$ cat src/rtl/arm_cond_pkg.sv
// Shared ARM condition-code definitions: condition encodings, NZCV bit
// positions and the PC register index.
package arm_cond_pkg;

    localparam logic [3:0] COND_EQ = 4'h0;
    localparam logic [3:0] COND_NE = 4'h1;
    localparam logic [3:0] COND_CS = 4'h2;
    localparam logic [3:0] COND_CC = 4'h3;
    localparam logic [3:0] COND_MI = 4'h4;
    localparam logic [3:0] COND_PL = 4'h5;
    localparam logic [3:0] COND_VS = 4'h6;
    localparam logic [3:0] COND_VC = 4'h7;
    localparam logic [3:0] COND_HI = 4'h8;
    localparam logic [3:0] COND_LS = 4'h9;
    localparam logic [3:0] COND_GE = 4'hA;
    localparam logic [3:0] COND_LT = 4'hB;
    localparam logic [3:0] COND_GT = 4'hC;
    localparam logic [3:0] COND_LE = 4'hD;
    localparam logic [3:0] COND_AL = 4'hE;
    localparam logic [3:0] COND_NV = 4'hF;

    localparam int FLAG_N = 3;
    localparam int FLAG_Z = 2;
    localparam int FLAG_C = 1;
    localparam int FLAG_V = 0;

    localparam logic [3:0] REG_PC = 4'd15;

endpackage

$ cat src/rtl/arm_cond_check.sv
// Combinational ARM condition evaluator: does cond pass against nzcv?
module arm_cond_check
    import arm_cond_pkg::*;
(
    input  logic [3:0] cond,
    input  logic [3:0] nzcv,
    output logic       pass
);

    logic n, z, c, v;

    assign n = nzcv[FLAG_N];
    assign z = nzcv[FLAG_Z];
    assign c = nzcv[FLAG_C];
    assign v = nzcv[FLAG_V];

    // Decode the condition field into a single pass bit.
    always_comb begin
        pass = 1'b0;
        case (cond)
            COND_EQ: pass = z;
            COND_NE: pass = !z;
            COND_CS: pass = c;
            COND_CC: pass = !c;
            COND_MI: pass = n;
            COND_PL: pass = !n;
            COND_VS: pass = v;
            COND_VC: pass = !v;
            COND_HI: pass = c && !z;
            COND_LS: pass = !c || z;
            COND_GE: pass = (n == v);
            COND_LT: pass = (n != v);
            COND_GT: pass = !z && (n == v);
            COND_LE: pass = z || (n != v);
            COND_AL: pass = 1'b1;
            default: pass = 1'b0;   // NV never executes
        endcase
    end

endmodule

$ cat src/rtl/alu_writeback_stage.sv
// Execute-to-writeback register: condition check, NZCV commit, register-file
// write handshake, PC-write strobe and retired-instruction counter.
module alu_writeback_stage
    import arm_cond_pkg::*;
#(
    parameter int DATA_W = 32,
    parameter int CNT_W  = 32
) (
    input  logic              clk,
    input  logic              rst,
    input  logic              ex_valid,
    output logic              ex_ready,
    input  logic [DATA_W-1:0] ex_result,
    input  logic              ex_n,
    input  logic              ex_z,
    input  logic              ex_c,
    input  logic              ex_v,
    input  logic [3:0]        ex_cond,
    input  logic [3:0]        ex_rd,
    input  logic              ex_wr_en,
    input  logic              ex_set_flags,
    input  logic              flush,
    output logic              wb_valid,
    input  logic              wb_ready,
    output logic [3:0]        wb_rd,
    output logic [DATA_W-1:0] wb_data,
    output logic              pc_write,
    output logic [3:0]        cpsr_nzcv,
    output logic [CNT_W-1:0]  retired_cnt
);

    localparam logic [CNT_W-1:0] CNT_ONE = CNT_W'(1);

    logic              wb_valid_q, wb_valid_d;
    logic [3:0]        wb_rd_q, wb_rd_d;
    logic [DATA_W-1:0] wb_data_q, wb_data_d;
    logic [3:0]        nzcv_q, nzcv_d;
    logic [CNT_W-1:0]  cnt_q, cnt_d;

    logic cond_ok;
    logic accept;
    logic exec;
    logic load;

    // Condition is judged against the committed flags, so a flag-setting
    // instruction is visible to the very next one.
    arm_cond_check u_cond (
        .cond (ex_cond),
        .nzcv (nzcv_q),
        .pass (cond_ok)
    );

    assign ex_ready = !flush && (!wb_valid_q || wb_ready);
    assign accept   = ex_valid && ex_ready;
    assign exec     = accept && cond_ok;
    assign load     = exec && ex_wr_en;

    // Next-state: flush kills the entry, a loading accept replaces it,
    // otherwise a consumed entry retires; payload holds while stalled.
    always_comb begin
        wb_valid_d = wb_valid_q;
        wb_rd_d    = wb_rd_q;
        wb_data_d  = wb_data_q;
        nzcv_d     = nzcv_q;
        cnt_d      = cnt_q;
        if (flush) begin
            wb_valid_d = 1'b0;
        end else if (load) begin
            wb_valid_d = 1'b1;
            wb_rd_d    = ex_rd;
            wb_data_d  = ex_result;
        end else if (wb_valid_q && wb_ready) begin
            wb_valid_d = 1'b0;
        end
        if (exec && ex_set_flags) begin
            nzcv_d = {ex_n, ex_z, ex_c, ex_v};
        end
        if (exec) begin
            cnt_d = cnt_q + CNT_ONE;
        end
    end

    // State registers with synchronous reset taking priority over everything.
    always_ff @(posedge clk) begin
        if (rst) begin
            wb_valid_q <= 1'b0;
            wb_rd_q    <= '0;
            wb_data_q  <= '0;
            nzcv_q     <= '0;
            cnt_q      <= '0;
        end else begin
            wb_valid_q <= wb_valid_d;
            wb_rd_q    <= wb_rd_d;
            wb_data_q  <= wb_data_d;
            nzcv_q     <= nzcv_d;
            cnt_q      <= cnt_d;
        end
    end

    assign wb_valid    = wb_valid_q;
    assign wb_rd       = wb_rd_q;
    assign wb_data     = wb_data_q;
    assign cpsr_nzcv   = nzcv_q;
    assign retired_cnt = cnt_q;
    assign pc_write    = wb_valid_q && wb_ready && (wb_rd_q == REG_PC);

endmodule

$ cat config.mk
export PLATFORM = asap7
export DESIGN_NAME = alu_writeback_stage
export DESIGN_NICKNAME = d
export VERILOG_FILES = /design/src/rtl/arm_cond_pkg.sv /design/src/rtl/arm_cond_check.sv /design/src/rtl/alu_writeback_stage.sv
export SDC_FILE = /design/constraint.sdc
export NUM_CORES = 1
export LEC_CHECK = 0
export BUFFER_PORTS_ARGS = -buffer_cell BUFx2_ASAP7_75t_R
export CORE_AREA = 1 1 11.8 12
export CORNER = TC
export CTS_CLUSTER_DIAMETER = 40
export DETAILED_ROUTE_END_ITERATION = 10
export DIE_AREA = 0 0 12.8 13
export GPL_ROUTABILITY_DRIVEN = 0
export GPL_TIMING_DRIVEN = 0
export PLACE_DENSITY = 0.83
export SYNTH_ARGS = -nofsm -noshare
export SYNTH_HDL_FRONTEND = slang
export SYNTH_HIERARCHICAL = 1
export SYNTH_MINIMUM_KEEP_SIZE = 0
export SYNTH_SLANG_ARGS = --single-unit
$ cat constraint.sdc
# times in ps, capacitances in fF
create_clock -name clk -period 380 [get_ports clk]
set_input_delay 0 -clock clk [delete_from_list [all_inputs] [get_ports clk]]
set_output_delay 0 -clock clk [all_outputs]
set_load 1 [all_outputs]
==> flow_metrics.tcl, run 1 <==
set metrics [dict create \
    outcome "finished with violations" \
    failed_checks "negative setup slack" \
    die_y_um 13 \
    drt_pre_antenna_iters 5 \
    worstSetupPathType "reg -> reg" \
    timing.final.ws_setup_ps -27.0 \
    achievable-frequency_ghz 2.46 \
    port_buffers 125 \
    power.share.clock_pct 38.0 \
    report.final.setup_viol 59 \
    routed-via-count 4820 \
    tritoncts "done" \
    m4_length_um 121 \
    fill_cells 531 \
    max-vdd-ir-drop_uv 3740 \
    boundaryPins 126 \
    rrSetupSlack_ps -27 \
    synth.cell_area_um2 51.0 \
    synth_seq_cells 73 \
    h-tree-depth 3 \
    critical_path.most_common_cell "OR4x1_ASAP7_75t_R" \
    syn_avg_cell_area_um2 0.125 \
    r2r.worst_path.cells 11 \
    intPower_mw 0.395 \
    hold_depth 4 \
    power.sequential.fraction_pct 46.3 \
    detail_route.iter0.violations 69 \
    cts_sinks 73 \
    p_comb_share_pct 15.7 \
    critPathMaxStageDelay_ps 60 \
    floorplan.initialDensity_pct 44.0 \
    hold_violations 0 \
    crit_path_max_fanout 5 \
    crit_arrival_ps 459 \
    power_density_nw_per_um2 6910 \
    swShare_pct 24.3 \
    clkTransAtPathRegs_ps 24 \
    m2_length_um 464 \
    detail-route-antenna-nets 0 \
    placement_rows 40 \
    crit_path_cell_trace "INVx2 -> XOR2x2 -> OR4x1 -> NAND3x1 -> AND4x2 -> NAND2x1 -> OR4x1 -> BUFx6f -> OR4x1 -> XNOR2x2 -> AND2x2" \
    synth_nets 460 \
    worstHoldStart "ex_v" \
    post_placement_cell_count 614 \
    chipWidth_um 12.8 \
    clock_tree.root_cell "BUFx4_ASAP7_75t_R" \
    numCtsBuffers 9 \
    post-dp-hpwl_um 897 \
    most_frequent_standard_cell_in_the_layout_excluding_fill_and_tap_cells "BUFx2_ASAP7_75t_R" \
    grt_remaining_overflow 0 \
    insertion_delay_ps 63 \
    multi_input_comb_area_um2 24.7 \
    min_period_over_period_pct 107 \
    synth_cell_types 29 \
    path_type_of_the_worst_min_delay_path "in -> reg" \
    worst_setup_path_end_kind "flop" \
    most-common-layout-cells "BUFx2_ASAP7_75t_R, INVx1_ASAP7_75t_R, DFFHQNx1_ASAP7_75t_R, NAND2x1_ASAP7_75t_R, OA211x2_ASAP7_75t_R" \
    max_slew_margin_pct 81.0 \
    hold-path-endpoint "cpsr_nzcv[0]" \
    startpoint_type "flop" \
    cts-root-to-sink-buffers 2 \
    yosysSeqAreaShare_pct 41.7 \
    grt_max_degree 14 \
    netlist_instances 409 \
    core_um2 116 \
    clock_skew_ps 3.83 \
    seq_area_um2 21.3 \
    grt_pass1_vias 4772 \
    max_slew_violations 0 \
    reg2reg_to "retired_cnt[21]" \
    n_antenna_cell 0 \
    cpMaxStageDelayCell "DFFHQNx1_ASAP7_75t_R" \
    area_growth_pct 48.0 \
    ys.warnings.count 33 \
    drc 0 \
    cp.required_ps 432 \
    final_cells 766 \
    share_of_final_layout_standard_cells_stronger_than_drive_strength_1_pct 58.5 \
    dr_wl_m3_um 730 \
    die-area_um2 166 \
    drv_cap 0 \
    p_switching_mw 0.127 \
    drt-total-wl_um 1420 \
    worstMarginPinSlew_ps 60.8 \
    post_drt_via_cell_ratio 6.29 \
    num-nets-final 732 \
    pre_cts_setup_slack_ps -39.8 \
    grt_use_total_pct 10.4 \
    post-route-min-period_ps 407 \
    wl_per_cell_um 1.86 \
    power.static_leakage_nw 76.2 \
    timing.rr.start "cpsr_nzcv[3]" \
    grt_setup_unrepaired "yes" \
    global_route_wire_length_before_repair_um 2190 \
]
## worst max-delay path, delay by kind of cell (launching register included)
kind / cells / cell delay (ps)
buffers and inverters: 2 / 41
flip-flops: 1 / 60
XOR/XNOR: 2 / 64
AND/OR/NAND/NOR: 7 / 227
## power by group through the flow
stage | Sequential, mW | Combinational (mW) | Clock [mW]
floorplan | 0.251 | 0.0336 | 0
global placement | 0.251 | 0.0546 | 0
detailed placement | 0.251 | 0.0553 | 0
CTS | 0.241 | 0.0787 | 0.198
global route | 0.242 | 0.0854 | 0.206
finish | 0.242 | 0.0819 | 0.198
## cell families (layout without fill, tap and decap cells)
logic type / after synthesis / after routing / share of synthesized area [%]
and+or+nand+nor: 151 / 152 / 27.3
buffers and inverters: 104 / 380 / 10.3
AOI/OAI and AO/OA: 63 / 63 / 14.9
xor gates and xnor gates: 18 / 18 / 5.71
DFF: 73 / 73 / 41.7
## repair_timing
item / CTS / global route
pin swaps: 10 / 1
gates resized for setup: 4 / 0
cloned: 2 / 0
setup buffers: 7 / 0
hold endpoints to repair: 42 / 3
endpoints found under the setup margin: 63 / 69
hold buffers: 125 / 3
## routing by layer
metal / vias to the layer above / part of all wire [%] / global-route usage, %
M1: 1886 / - / -
M2: 2504 / 33 / 19.6
M3: 331 / 51 / 22.6
M4: 99 / 8.5 / 2.80
M5: 0 / 7.5 / 5.40
M6: 0 / 0 / 0
M7: - / 0 / 0
## cell type report
| cell class | count | share of cell area, % |
|---|---|---|
| plain buffers | 20 | 2.84 |
| clock buffers | 12 | 2.64 |
| clock inverters | 4 | 0.425 |
| inverters | 83 | 4.85 |
| multi-input cells | 233 | 32.6 |
| flip-flops and latches | 73 | 28.2 |
| well taps | 80 | 3.09 |
| repair buffers | 261 | 25.3 |
## flip-flops by register name, indices dropped and copies added (netlist names)
signal and flops:
cpsr_nzcv 4, retired_cnt 32, wb_data 32, wb_rd 4, wb_valid 1
## how the worst max path moves through the flow
stage	from	end	slack (ps)
floorplan	cpsr_nzcv[0]	retired_cnt[21]	-13
global route	cpsr_nzcv[3]	retired_cnt[21]	-36
CTS	cpsr_nzcv[0]	retired_cnt[21]	-24
global placement	cpsr_nzcv[0]	retired_cnt[21]	-34
finish	cpsr_nzcv[3]	retired_cnt[21]	-27
detailed placement	cpsr_nzcv[0]	retired_cnt[21]	-40
## per-stage QoR
stage	TNS [ps]	hold slack (ps)	power, mW	utilization [%]	area, µm²
detailed placement	-1365	19.6	0.306	54.2	62.9
finish	-533	2.78	0.521	65.1	75.5
floorplan	-79.8	-5.29	0.284	-	51.5
global placement	-1011	19.6	0.306	54.2	62.9
CTS	-371	0.0851	0.518	64.9	75.3
global route	-1140	0.135	0.533	65.1	75.5
## cell usage after synthesis
master	count	area share [%]
OAI21x1_ASAP7_75t_R	12	2.7
AOI21x1_ASAP7_75t_R	1	0.23
XNOR2x1_ASAP7_75t_R	2	0.69
AND2x2_ASAP7_75t_R	22	3.8
AND4x2_ASAP7_75t_R	1	0.23
OR4x2_ASAP7_75t_R	2	0.46
XNOR2x2_ASAP7_75t_R	15	4.7
NAND2x1_ASAP7_75t_R	46	7.9
AO21x1_ASAP7_75t_R	2	0.34
BUFx3_ASAP7_75t_R	2	0.34
AND3x1_ASAP7_75t_R	11	1.9
BUFx6f_ASAP7_75t_R	1	0.29
OR2x2_ASAP7_75t_R	11	1.9
DFFHQNx1_ASAP7_75t_R	73	42
OR5x1_ASAP7_75t_R	7	1.6
OR2x4_ASAP7_75t_R	1	0.23
OA211x2_ASAP7_75t_R	43	9.8
AOI211x1_ASAP7_75t_R	3	1.0
AO221x2_ASAP7_75t_R	1	0.31
OA31x2_ASAP7_75t_R	1	0.43
AND3x2_ASAP7_75t_R	3	0.60
XOR2x2_ASAP7_75t_R	1	0.31
NAND3x1_ASAP7_75t_R	1	0.31
BUFx2_ASAP7_75t_R	18	2.6
NOR2x1_ASAP7_75t_R	4	0.69
AND5x1_ASAP7_75t_R	2	0.46
INVx1_ASAP7_75t_R	83	7.1
OR3x1_ASAP7_75t_R	23	3.9
OR4x1_ASAP7_75t_R	17	3.4
Note: power is estimated with default switching activity, not from simulation.
==> run 2, diff against run 1 <==
Settings changed: CORE_AREA 1 1 11.8 12 to 0.5 0.5 11.1 11.3, DIE_AREA 0 0 12.8 13 to 0 0 11.6 11.8, PLACE_DENSITY 0.83 to 0.85.
==> run 2 against run 1 <==
Net effect: the run still ends with negative setup slack unresolved; sequential power hardly changed; highest routed layer unchanged; critical path type unchanged; die area is 18% lower; wire length is 4.7% lower; register-to-register slack worse by 3 ps; power is 8.5% lower; critical endpoint is now retired_cnt[27]; core utilization is 2.6 points higher; combinational power hardly changed; critical path depth is 1 higher.
==> flow_metrics.tcl, run 2 (synthesis gave the netlist of run 1 again) <==
set metrics [dict create \
    outcome "finished with violations" \
    failed_checks "negative setup slack" \
    layout.cell_area.non_filler_um2 75.1 \
    most_frequent_standard_cell_in_the_layout_excluding_fill_and_tap_cells "BUFx2_ASAP7_75t_R" \
    hold_violations 0 \
    grt_remaining_overflow 0 \
    grt_setup_unrepaired "yes" \
    max_slew_violations 0 \
    die-area_um2 137 \
    power.static_leakage_nw 75.3 \
    fill_cells 512 \
    insertion_delay_ps 65 \
    path_type_of_the_worst_min_delay_path "in -> reg" \
    chipWidth_um 11.6 \
    numCtsBuffers 9 \
    holdWs_ps 4.77 \
    pre_cts_setup_slack_ps -37.8 \
    max_slew_margin_pct 80.9 \
    boundaryPins 126 \
    dpl-instance-area_um2 62.8 \
    drc 0 \
    routed-via-count 4705 \
    post_drt_via_cell_ratio 6.13 \
    drt-total-wl_um 1360 \
    drv_cap 0 \
    grt_max_degree 13 \
    clock_tree.root_cell "BUFx2_ASAP7_75t_R" \
    floorplan.initialDensity_pct 46.0 \
    port_buffers 125 \
    grt_pass1_vias 4748 \
    worst_setup_path_end_kind "flop" \
    post-route-min-period_ps 410 \
    die_y_um 11.8 \
    share_of_final_layout_standard_cells_stronger_than_drive_strength_1_pct 58.7 \
    post-dp-hpwl_um 826 \
    critPathMaxStageDelay_ps 64 \
    power_density_nw_per_um2 6360 \
    placement_rows 39 \
    startpoint_type "flop" \
    cts_sinks 73 \
    num-nets-final 736 \
    cts-root-to-sink-buffers 2 \
    clkTransAtPathRegs_ps 38 \
    wl_per_cell_um 1.76 \
    crit_path_max_fanout 7 \
    cpMaxStageDelayCell "DFFHQNx1_ASAP7_75t_R" \
    multi_input_comb_area_um2 24.7 \
    most-common-layout-cells "BUFx2_ASAP7_75t_R, INVx1_ASAP7_75t_R, DFFHQNx1_ASAP7_75t_R, NAND2x1_ASAP7_75t_R, OA211x2_ASAP7_75t_R" \
    seq_area_um2 21.3 \
    h-tree-depth 3 \
    crit_path_cell_trace "INVx2 -> XOR2x2 -> OR4x1 -> NAND3x1 -> AND4x2 -> NAND2x1 -> OR4x1 -> BUFx3 -> OR5x1 -> BUFx6f -> OAI21x1 -> AND3x2" \
    n_antenna_cell 0 \
    detail_route.iter0.violations 134 \
    timing.final.ws_setup_ps -30.1 \
    global_route_wire_length_before_repair_um 2150 \
    max-vdd-ir-drop_uv 2820 \
    tritoncts "done" \
    area_growth_pct 47.1 \
    crit_arrival_ps 464 \
    power.total_mw 0.477 \
    critical_path.most_common_cell "OR4x1_ASAP7_75t_R" \
    achievable-frequency_ghz 2.44 \
    report.final.setup_viol 57 \
    layout.core_utilization_pct 67.7 \
    detail-route-antenna-nets 0 \
    core_um2 111 \
    drt_pre_antenna_iters 4 \
    worstMarginPinSlew_ps 61.0 \
    worstSetupPathType "reg -> reg" \
    cp.required_ps 434 \
    min_period_over_period_pct 108 \
    grt_use_total_pct 12.3 \
    clock_skew_ps 6.20 \
]
==> run 2: worst max-delay path, delay by kind of cell (launching register included) <==
family | cells | cell delay [ps]
xor+xnor | 1 | 31
flops | 1 | 64
compound gates | 1 | 12
simple gates | 7 | 225
buf+inv | 3 | 65
==> run 2: metrics by stage <==
stage | cells | TNS, ps
floorplan | 409 | -79.8
global placement | 612 | -965
detailed placement | 612 | -1074
CTS | 765 | -439
global route | 768 | -1182
finish | 768 | -617
==> run 2: repair_timing <==
| action | CTS | global route |
|---|---|---|
| setup endpoints to repair | 62 | 68 |
| endpoints found under the hold margin | 42 | 1 |
| pin swaps | 4 | 1 |
| gates cloned | 2 | 0 |
| hold buffers | 128 | 2 |
| resized for setup | 4 | 0 |
| setup buffers | 8 | 1 |
==> run 2: report_power, final <==
group	internal, mW	switching [mW]
logic	0.0487	0.0335
registers	0.235	0.00549
clock network	0.0712	0.0829
total	0.355	0.122
==> run 2: worst paths after layout <==
path	from	to	slack, ps	cells past startpoint
worst max register to register	cpsr_nzcv[3]	retired_cnt[27]	-30	12
worst max-delay path	cpsr_nzcv[3]	retired_cnt[27]	-30	12
worst min-delay path	wb_ready	wb_valid	5	6
worst min register to register	retired_cnt[31]	retired_cnt[31]	68	2
==> run 2: cell type report <==
type,instances,share of cell area (%)
clock inverter,3,0.291
inverter,83,4.87
clock buffer,13,1.98
tap,78,3.03
multi-input combinational,233,32.8
timing repair buffer,265,25.9
buffer,20,2.74
sequential,73,28.3
==> run 2: routing by layer <==
layer / share of wire [%] / vias up / global-route usage (%) / wire length (µm)
M1: - / 1893 / - / -
M2: 34 / 2377 / 23.8 / 454
M3: 52 / 330 / 27.4 / 700
M4: 8.1 / 105 / 2.94 / 110
M5: 6.6 / 0 / 5.84 / 90
M6: 0 / 0 / 0 / 0
M7: 0 / - / 0 / 0
==> run 3, diff against run 2 <==
Settings changed: CORE_AREA 0.5 0.5 11.1 11.3 to 0.5 0.5 14.1 8.9, DIE_AREA 0 0 11.6 11.8 to 0 0 14.6 9.4, PLACE_DENSITY 0.85 to 0.86.
==> run 3 against run 2 <==
Net effect: combinational power is 9.1% higher; the run still ends with negative setup slack unresolved; hold slack worse by 2.5 ps; worst setup slack better by 5.0 ps; first-iteration DRC count is 46% lower; clock power hardly changed; critical endpoint is now retired_cnt[21]; critical path depth is 1 lower; flip-flop and latch count stayed put; sequential share of layout area is 0.79 points lower; largest cell class unchanged.
==> flow_metrics.tcl, run 3 (synthesis gave the netlist of run 1 again) <==
set metrics [dict create \
    post-route-min-period_ps 405 \
    cts-root-to-sink-buffers 2 \
    drt-total-wl_um 1360 \
    most_frequent_standard_cell_in_the_layout_excluding_fill_and_tap_cells "BUFx2_ASAP7_75t_R" \
    hold_violations 0 \
    floorplan.initialDensity_pct 46.5 \
    min_period_over_period_pct 107 \
    fill_cells 509 \
    detail_route.iter0.violations 73 \
    num-nets-final 735 \
    worst_setup_path_end_kind "flop" \
    tritoncts "done" \
    clock_tree.root_cell "BUFx4_ASAP7_75t_R" \
    most-common-layout-cells "BUFx2_ASAP7_75t_R, INVx1_ASAP7_75t_R, DFFHQNx1_ASAP7_75t_R, OA211x2_ASAP7_75t_R, NAND2x1_ASAP7_75t_R" \
    grt_max_degree 12 \
    report.final.setup_viol 60 \
    grt_pass1_vias 4549 \
    chipWidth_um 14.6 \
    max-vdd-ir-drop_uv 2300 \
    post-dp-hpwl_um 865 \
    crit_arrival_ps 457 \
    post_drt_via_cell_ratio 6.43 \
    global_route_wire_length_before_repair_um 1960 \
    holdWs_ps 2.31 \
    cp.required_ps 432 \
    path_type_of_the_worst_min_delay_path "in -> reg" \
    grt_use_total_pct 11.1 \
    h-tree-depth 3 \
    crit_path_max_fanout 5 \
    clkTransAtPathRegs_ps 21 \
    boundaryPins 126 \
    grt_remaining_overflow 0 \
    final_cells 749 \
    drv_cap 0 \
    wl_per_cell_um 1.81 \
    startpoint_type "flop" \
    numCtsBuffers 9 \
    area_growth_pct 51.3 \
    grt_setup_unrepaired "yes" \
    outcome "finished with violations" \
    achievable-frequency_ghz 2.47 \
    routed-via-count 4815 \
    timing.final.ws_setup_ps -25.0 \
    post_placement_cell_count 594 \
    share_of_final_layout_standard_cells_stronger_than_drive_strength_1_pct 61.1 \
    power.static_leakage_nw 82.6 \
    port_buffers 125 \
    placement_rows 30 \
    drc 0 \
    n_antenna_cell 0 \
    worstMarginPinSlew_ps 63.2 \
    worstSetupPathType "reg -> reg" \
    insertion_delay_ps 63 \
    drt_pre_antenna_iters 4 \
    power_density_nw_per_um2 6280 \
    die-area_um2 137 \
    core_um2 110 \
    max_slew_violations 0 \
    detail-route-antenna-nets 0 \
    clock_skew_ps 4.36 \
    die_y_um 9.40 \
    cts_sinks 73 \
    failed_checks "negative setup slack" \
    max_slew_margin_pct 80.3 \
]
run 3: cell types whose count changed in the layout (fill, tap and decap cells not counted), moves of 2 or more:
cell,before,now
BUFx4_ASAP7_75t_R,0,9
NAND2x1_ASAP7_75t_R,46,30
BUFx3_ASAP7_75t_R,10,13
BUFx12f_ASAP7_75t_R,0,8
BUFx4f_ASAP7_75t_R,1,3
BUFx2_ASAP7_75t_R,277,255
NAND2x2_ASAP7_75t_R,0,16
BUFx6f_ASAP7_75t_R,8,11
INVx3_ASAP7_75t_R,3,1
run 3: final timing paths:
| path | startpoint | cells past startpoint | slack (ps) | end |
|---|---|---|---|---|
| setup / recovery | cpsr_nzcv[3] | 11 | -25 | retired_cnt[21] |
| hold / removal | ex_result[18] | 4 | 2 | wb_data[18] |
| setup reg to reg | cpsr_nzcv[3] | 11 | -25 | retired_cnt[21] |
| hold reg to reg | retired_cnt[31] | 2 | 73 | retired_cnt[31] |
run 3: repair_timing:
item / 4_1_cts / 5_1_grt
setup buffers: 6 / 10
resized for setup: 4 / 46
pin swaps: 8 / 26
endpoints found under the hold margin: 42 / 23
gates cloned: 1 / 4
hold buffers: 97 / 23
setup endpoints to repair: 62 / 63
run 3: critical path, cell delays in order (launching register included):
cell                  delay (ps)
DFFHQNx1_ASAP7_75t_R          59
INVx2_ASAP7_75t_R             15
XOR2x2_ASAP7_75t_R            31
OR4x1_ASAP7_75t_R             42
NAND3x1_ASAP7_75t_R           15
AND4x2_ASAP7_75t_R            39
NAND2x1_ASAP7_75t_R           13
OR4x1_ASAP7_75t_R             52
BUFx6f_ASAP7_75t_R            28
OR4x1_ASAP7_75t_R             44
XNOR2x2_ASAP7_75t_R           34
AND2x2_ASAP7_75t_R            19
run 3: stage by stage:
stage                     setup WS [ps]  power [mW]  TNS (ps)  instance area [µm²]  util, %
after floorplan                   -13.1       0.284     -79.8                 51.5        -
after global placement            -36.9       0.305     -1045                 62.3     56.8
after detailed placement          -38.4       0.306     -1161                 62.3     56.8
after CTS                         -24.3       0.469      -252                 71.9     65.5
after global routing              -32.7       0.495     -1123                 77.2     70.3
final                             -25.0       0.485      -678                 77.2     70.3
run 3: area by class of cell:
type / count / area (µm²) / share of cell area (%)
Clock inverter: 1 / 0.0729 / 0.0944
Multi-Input combinational cell: 232 / 25.6 / 33.1
Timing Repair Buffer: 266 / 20.8 / 27.0
Inverter: 83 / 3.66 / 4.74
Sequential cell: 73 / 21.3 / 27.6
Clock buffer: 15 / 1.62 / 2.10
Tap cell: 60 / 1.75 / 2.27
Buffer: 19 / 2.43 / 3.15
run 3: power by group:
group | total (mW) | internal (mW) | switching (mW)
clock | 0.153 | 0.0740 | 0.0786
combinational | 0.0897 | 0.0546 | 0.0350
sequential | 0.243 | 0.236 | 0.00624
total | 0.485 | 0.365 | 0.120
run 3: metal layers:
layer / vias up / global-route usage, % / wire length (µm)
M5: 0 / 4.36 / 77
M2: 2482 / 25.1 / 501
M4: 104 / 3.90 / 139
M3: 337 / 21.1 / 637
M1: 1892 / - / -
M7: - / 0 / 0
M6: 0 / 0 / 0
